$ cat src/rtl/fpga_link_pkg.sv
// Shared definitions for the FPGA-to-FPGA serial link receiver: FSM encoding and error codes.
package fpga_link_pkg;

  typedef enum logic [8:0] {
    ST_IDLE  = 9'h001,
    ST_START = 9'h002,
    ST_WAIT  = 9'h004,
    ST_SHIFT = 9'h008,
    ST_CHECK = 9'h010,
    ST_PUSH  = 9'h020,
    ST_ACK   = 9'h040,
    ST_END   = 9'h080,
    ST_ABORT = 9'h100
  } state_t;

  localparam logic [1:0] ERR_NONE    = 2'd0;
  localparam logic [1:0] ERR_PARITY  = 2'd1;
  localparam logic [1:0] ERR_FRAMING = 2'd2;
  localparam logic [1:0] ERR_TIMEOUT = 2'd3;

  // Any state register value that is not one-hot must be steered back to IDLE.
  function automatic logic is_onehot(input logic [8:0] v);
    return (v != 9'd0) && ((v & (v - 9'd1)) == 9'd0);
  endfunction

endpackage

$ cat src/rtl/fpga_receiver_fifo.sv
// First-word-fall-through word FIFO with wrap-bit pointers; head reads as zero while empty.
module fpga_receiver_fifo #(
  parameter int DATA_WIDTH = 8,
  parameter int FIFO_DEPTH = 4
) (
  input  logic                  clock,
  input  logic                  reset,
  input  logic                  push,
  input  logic                  pop,
  input  logic [DATA_WIDTH-1:0] wdata,
  output logic [DATA_WIDTH-1:0] rdata,
  output logic                  full,
  output logic                  empty
);

  localparam int AW = $clog2(FIFO_DEPTH);

  logic [AW:0]           wr_ptr_reg;
  logic [AW:0]           rd_ptr_reg;
  logic [DATA_WIDTH-1:0] mem [FIFO_DEPTH];
  logic                  push_take;
  logic                  pop_take;

  assign empty     = (wr_ptr_reg == rd_ptr_reg);
  assign full      = (wr_ptr_reg[AW] != rd_ptr_reg[AW]) &&
                     (wr_ptr_reg[AW-1:0] == rd_ptr_reg[AW-1:0]);
  // A push against a full FIFO is refused even if a pop frees a slot this cycle.
  assign push_take = push && !full;
  assign pop_take  = pop && !empty;
  assign rdata     = empty ? '0 : mem[rd_ptr_reg[AW-1:0]];

  always_ff @(posedge clock or negedge reset) begin
    if (!reset) begin
      wr_ptr_reg <= '0;
      rd_ptr_reg <= '0;
    end else begin
      if (push_take) wr_ptr_reg <= wr_ptr_reg + 1'b1;
      if (pop_take)  rd_ptr_reg <= rd_ptr_reg + 1'b1;
    end
  end

  always_ff @(posedge clock) begin
    if (push_take) mem[wr_ptr_reg[AW-1:0]] <= wdata;
  end

endmodule

$ cat src/rtl/fpga_receiver_frame.sv
// Receive endpoint of the serial link: synchronises the link, runs the four-phase handshake,
// assembles and parity-checks words and queues them for the local consumer.
module fpga_receiver_frame
  import fpga_link_pkg::*;
#(
  parameter int DATA_WIDTH     = 8,
  parameter int FIFO_DEPTH     = 4,
  parameter int PARITY_EN      = 1,
  parameter int TIMEOUT_CYCLES = 1024
) (
  input  logic                  clock,
  input  logic                  reset,
  input  logic                  send,
  input  logic                  finish,
  input  logic                  serial_in,
  output logic                  acknowledge,
  output logic [DATA_WIDTH-1:0] data_out,
  output logic                  data_valid,
  input  logic                  data_ready,
  output logic                  frame_done,
  output logic [7:0]            word_count,
  output logic                  error,
  output logic [1:0]            error_code
);

  localparam int NB = DATA_WIDTH + PARITY_EN;
  localparam int BW = $clog2(NB + 1);
  localparam int TW = (TIMEOUT_CYCLES < 2) ? 1 : $clog2(TIMEOUT_CYCLES + 1);

  logic [2:0]    sync1_reg;
  logic [2:0]    sync2_reg;
  logic          s_send;
  logic          s_fin;
  logic          s_bit;
  state_t        state_reg;
  state_t        state_prev_reg;
  logic [BW-1:0] bit_cnt_reg;
  logic [NB-1:0] shift_reg;
  logic [TW-1:0] tmo_cnt_reg;
  logic          ack_fin_reg;
  logic          tmo_hit;
  logic          tmo_allowed;
  logic          parity_ok;
  logic          req_low;
  logic          fifo_full;
  logic          fifo_empty;
  logic          fifo_push;

  always_ff @(posedge clock or negedge reset) begin
    if (!reset) begin
      sync1_reg <= '0;
      sync2_reg <= '0;
    end else begin
      sync1_reg <= {send, finish, serial_in};
      sync2_reg <= sync1_reg;
    end
  end

  assign s_send = sync2_reg[2];
  assign s_fin  = sync2_reg[1];
  assign s_bit  = sync2_reg[0];

  // Dwell counter: equals the number of cycles already spent in the current state (from the 2nd cycle on).
  always_ff @(posedge clock or negedge reset) begin
    if (!reset) begin
      state_prev_reg <= ST_IDLE;
      tmo_cnt_reg    <= '0;
    end else begin
      state_prev_reg <= state_reg;
      if (state_reg != state_prev_reg) tmo_cnt_reg <= TW'(1);
      else if (tmo_cnt_reg != '1)      tmo_cnt_reg <= tmo_cnt_reg + 1'b1;
    end
  end

  generate
    if (TIMEOUT_CYCLES == 0) begin : g_no_tmo
      assign tmo_hit = 1'b0;
    end else if (TIMEOUT_CYCLES == 1) begin : g_tmo_one
      assign tmo_hit = 1'b1;
    end else begin : g_tmo
      assign tmo_hit = (state_reg == state_prev_reg) &&
                       (tmo_cnt_reg == TW'(TIMEOUT_CYCLES - 1));
    end
  endgenerate

  assign tmo_allowed = (state_reg != ST_IDLE) && (state_reg != ST_PUSH) && (state_reg != ST_ABORT);
  assign parity_ok   = (PARITY_EN == 0) || !(^shift_reg);
  assign req_low     = ack_fin_reg ? !s_fin : !s_send;
  assign fifo_push   = (state_reg == ST_PUSH);

  always_ff @(posedge clock or negedge reset) begin
    if (!reset) begin
      state_reg   <= ST_IDLE;
      bit_cnt_reg <= '0;
      shift_reg   <= '0;
      ack_fin_reg <= 1'b0;
      acknowledge <= 1'b0;
      frame_done  <= 1'b0;
      word_count  <= '0;
      error       <= 1'b0;
      error_code  <= ERR_NONE;
    end else begin
      acknowledge <= 1'b0;
      frame_done  <= 1'b0;
      if (tmo_allowed && tmo_hit) begin
        state_reg   <= ST_ABORT;
        bit_cnt_reg <= '0;
        if (!error) begin
          error      <= 1'b1;
          error_code <= ERR_TIMEOUT;
        end
      end else if (!is_onehot(state_reg)) begin
        state_reg <= ST_IDLE;
      end else begin
        case (state_reg)
          ST_IDLE: begin
            if (s_send) state_reg <= ST_START;
          end
          ST_START: begin
            error       <= 1'b0;
            error_code  <= ERR_NONE;
            word_count  <= '0;
            bit_cnt_reg <= '0;
            ack_fin_reg <= 1'b0;
            acknowledge <= 1'b1;
            state_reg   <= ST_ACK;
          end
          ST_WAIT: begin
            if (s_send) begin
              state_reg <= ST_SHIFT;
            end else if (s_fin) begin
              // frame_done is raised on entry so that it is high during the END cycle itself.
              ack_fin_reg <= 1'b1;
              frame_done  <= (bit_cnt_reg == '0);
              state_reg   <= ST_END;
            end
          end
          ST_SHIFT: begin
            shift_reg   <= {shift_reg[NB-2:0], s_bit};
            bit_cnt_reg <= bit_cnt_reg + 1'b1;
            if (bit_cnt_reg == BW'(NB - 1)) begin
              state_reg <= ST_CHECK;
            end else begin
              acknowledge <= 1'b1;
              state_reg   <= ST_ACK;
            end
          end
          ST_CHECK: begin
            bit_cnt_reg <= '0;
            if (parity_ok) begin
              state_reg <= ST_PUSH;
            end else begin
              if (!error) begin
                error      <= 1'b1;
                error_code <= ERR_PARITY;
              end
              acknowledge <= 1'b1;
              state_reg   <= ST_ACK;
            end
          end
          ST_PUSH: begin
            if (!fifo_full) begin
              if (word_count != 8'hFF) word_count <= word_count + 8'd1;
              acknowledge <= 1'b1;
              state_reg   <= ST_ACK;
            end
          end
          ST_ACK: begin
            if (req_low) state_reg <= ack_fin_reg ? ST_IDLE : ST_WAIT;
            else         acknowledge <= 1'b1;
          end
          ST_END: begin
            if (bit_cnt_reg != '0 && !error) begin
              error      <= 1'b1;
              error_code <= ERR_FRAMING;
            end
            bit_cnt_reg <= '0;
            acknowledge <= 1'b1;
            state_reg   <= ST_ACK;
          end
          ST_ABORT: begin
            if (!s_send && !s_fin) state_reg <= ST_IDLE;
          end
          default: state_reg <= ST_IDLE;
        endcase
      end
    end
  end

  fpga_receiver_fifo #(
    .DATA_WIDTH(DATA_WIDTH),
    .FIFO_DEPTH(FIFO_DEPTH)
  ) u_fifo (
    .clock (clock),
    .reset (reset),
    .push  (fifo_push),
    .pop   (data_ready),
    .wdata (shift_reg[NB-1 -: DATA_WIDTH]),
    .rdata (data_out),
    .full  (fifo_full),
    .empty (fifo_empty)
  );

  assign data_valid = !fifo_empty;

endmodule

$ cat config.mk
export PLATFORM = asap7
export DESIGN_NAME = fpga_receiver_frame
export DESIGN_NICKNAME = d
export VERILOG_FILES = /design/src/rtl/fpga_link_pkg.sv /design/src/rtl/fpga_receiver_fifo.sv /design/src/rtl/fpga_receiver_frame.sv
export SDC_FILE = /design/constraint.sdc
export NUM_CORES = 1
export LEC_CHECK = 0
export BUFFER_PORTS_ARGS = -buffer_cell BUFx2_ASAP7_75t_R
export CORE_MARGIN = 1.5
export CORE_UTILIZATION = 55
export CORNER = WC
export DETAILED_ROUTE_END_ITERATION = 7
export HOLD_SLACK_MARGIN = 6.0
export PLACE_DENSITY_LB_ADDON = 0.1
export SLEW_MARGIN = 10
export SYNTH_ARGS = -nofsm -noshare
export SYNTH_HDL_FRONTEND = slang
export SYNTH_SLANG_ARGS = --single-unit
export TNS_END_PERCENT = 1
$ cat constraint.sdc
# times in ps, capacitances in fF
create_clock -name clock -period 657 [get_ports clock]
set_input_delay 32.85 -clock clock [delete_from_list [all_inputs] [get_ports clock]]
set_output_delay 32.85 -clock clock [all_outputs]
set_load 5 [all_outputs]
==> flow_summary.ini <==
[run_status]
status = completed

[critical_path]
rr_endpoint = bit_cnt_reg[1]
arrival_ps = 728
cp_slowest_cell = DFFASRHQNx1
crit_family = simple AND/OR/NAND/NOR gates
crit_cells = 8
worstPathCellList = OR4x1 > OR5x1 > OR5x1 > OR4x1 > AND3x2 > AND2x2 > OR2x2 > AO21x2
crit_path_end_kind = flop
crit_path_start_kind = flop
cp_num_buf_inv = 0
worstSetupPathType = reg2reg
cpPeakStageDelay_ps = 113
worst-path-max-fanout = 13
timing.critical_path.from = tmo_cnt_reg[2]
r2r_cells = 8
worstPathRequired_ps = 749
rrSetupSlack_ps = 21
reg2reg_from = tmo_cnt_reg[2]

[detailed_routing]
wl_m2_um = 549
drt_iter0_markers = 127
via_per_inst = 6.88
drtPass1Iterations = 4
route.detailed.wl_per_inst_um = 1.84
antenna_left = 0
drt-total-wl_um = 1320
vias = 4948
route.detailed.drc = 0
m4_length_um = 86
wl_m3_um = 654

[sta]
slew_viol_final = 0
fin_crit_ps = 636
worst_slew_pin_slew_ps = 215
max_freq_ghz = 1.57
rsz0062_at_grt = false
fin_crit_sh_pct = 96.8
finalSetupViolCount = 0
finalSetupTns_ps = 0
relSlewSlack_pct = 32.7
hold_violations = 0
clock-skew-final_ps = 7.53
setup_ws_ps = 21.2

[die]
rows = 42
die_y_um = 14.6
chipWidth_um = 14.6
start_util_pct = 56.5
die_area_um2 = 213
ios = 28
fp.coreArea_um2 = 131

[place]
placed_area_um2 = 80.4
dp_cells = 684
port_buffers = 27
gp_congestion = 0.551
pre_cts_ws_ps = 29.6
dp.final_hpwl_um = 952

[synthesis]
syn_inst = 519
async_flop_share_pct = 68.0
avgSynthCellArea_um2 = 0.143
yosys.area_share.xor_xnor_pct = 6.06
synth_simple_gate_area_share_pct = 20.1
ys_warn_count = 1
synth_comb_area_leader = simple AND/OR/NAND/NOR gates
synth_compound_area_share_pct = 19.3
yosys.area_share.adder_pct = 0
synth_area_um2 = 74.1
synth.distinct_cells = 35
synth_ff_type = DFFASRHQNx1
ys_ff_latch = 100
seq_area_frac_synth_pct = 47.4

[finish]
largest_register_ffs = 32
final_cells = 719
design_area_um2 = 83.4
nets = 636
n_antenna_cell = 0
synthToLayoutAreaGrowth_pct = 12.5
final_layout_size_suffix_gt1_share_pct = 36.5

[grt]
globalRouteTotalUtil_pct = 7.74
grt_pass1_vias = 4356
grt_remaining_overflow = 0
grt_max_degree = 41
grt_pass1_wl_um = 2130

[clock_tree]
cts_setup_buffers = 0
clk_path_buf_depth = 2
cts_buffers = 9
cts_sinks = 100
hold_buffers = 17
cts_tree = built
htreeDepth = 3
clk_pin_slew_ps = 41
cts_root_buf = BUFx4
clkLatencyLatePin_ps = 96

[flow_run]
drv_cap = 0

[min_path]
holdCritPathClass = in2async

[power]
p_leak_nw = 959
powerDensity_mw_per_mm2 = 5080
vdd_drop_max_mv = 2.00
==> power by group <==
group	leakage, nW	switching, mW	internal (mW)	total, mW
clock network	25.2	0.0452	0.0287	0.0740
registers	227	0.0123	0.128	0.141
logic	707	0.109	0.0996	0.209
total	959	0.167	0.256	0.424
==> worst reg2reg max path, stage by stage (launching register included) <==
cell and delay [ps]:
DFFASRHQNx1 113, OR4x1 71, OR5x1 81, OR5x1 84, OR4x1 97, AND3x2 70, AND2x2 46, OR2x2 35
AO21x2 35
==> cell usage in the layout (no fill, tap or decap), types with 18 or more instances in the layout <==
cell and count:
AOI21x1 29, NAND2x1 45, OA211x2 19, TIEHIx1 68, DFFHQNx1 32, DFFASRHQNx1 68
AND2x2 40, INVx1 64, BUFx2 62, OA21x2 41, AND3x1 18, AO21x1 20
==> how the worst max path moves through the flow <==
stage,slack [ps],to
floorplan,17,word_count[3]
global placement,36,bit_cnt_reg[1]
detailed placement,30,bit_cnt_reg[1]
CTS,21,word_count[5]
global route,6,word_count[5]
finish,21,bit_cnt_reg[1]
==> metal layers <==
layer | track usage [%] | vias up | part of all wire [%]
M7 | 0 | - | 0
M6 | 0 | 0 | 0
M5 | 2.39 | 0 | 2.3
M4 | 1.53 | 31 | 6.5
M3 | 15.1 | 221 | 49
M2 | 18.8 | 2822 | 42
M1 | - | 1874 | -
==> area by class of cell <==
cell class	count	area, um2
timing repair buffer	64	4.77
sequential	100	35.1
fill	717	47.7
clock buffer	12	1.28
multi-input combinational	323	33.7
tap	84	2.45
clock inverter	4	0.292
tie	68	2.97
inverter	64	2.80
==> through the flow <==
step           total power [mW]  util [%]  hold slack, ps
2_1_floorplan             0.321         -           -9.99
3_3_place_gp              0.350      61.3            39.7
3_5_place_dp              0.352      61.3            39.9
4_1_cts                   0.425      63.5            6.05
5_1_grt                   0.439      63.6            10.6
6_report                  0.424      63.6            13.0
==> kinds of logic after synthesis <==
kind of cell	after synthesis
AOI/OAI and AO/OA	132
xor gates and xnor gates	28
buffers and inverters	95
DFF	100
other	1
and+or+nand+nor	163
==> cell usage after synthesis, types with 9 or more instances <==
| library cell | number | area (um2) |
|---|---|---|
| OR2x2 | 10 | 0.875 |
| AO21x1 | 20 | 1.75 |
| OR3x1 | 16 | 1.40 |
| AND2x2 | 40 | 3.50 |
| AND3x1 | 18 | 1.57 |
| DFFASRHQNx1 | 68 | 25.8 |
| OA211x2 | 19 | 2.22 |
| OAI21x1 | 9 | 1.05 |
| DFFHQNx1 | 32 | 9.33 |
| XNOR2x2 | 14 | 2.25 |
| OA21x2 | 41 | 4.18 |
| NAND2x1 | 45 | 3.94 |
| AOI21x1 | 29 | 3.38 |
| INVx1 | 64 | 2.80 |
| BUFx2 | 27 | 1.97 |
| XOR2x2 | 14 | 2.25 |
Power figures use the tool's default switching activity.
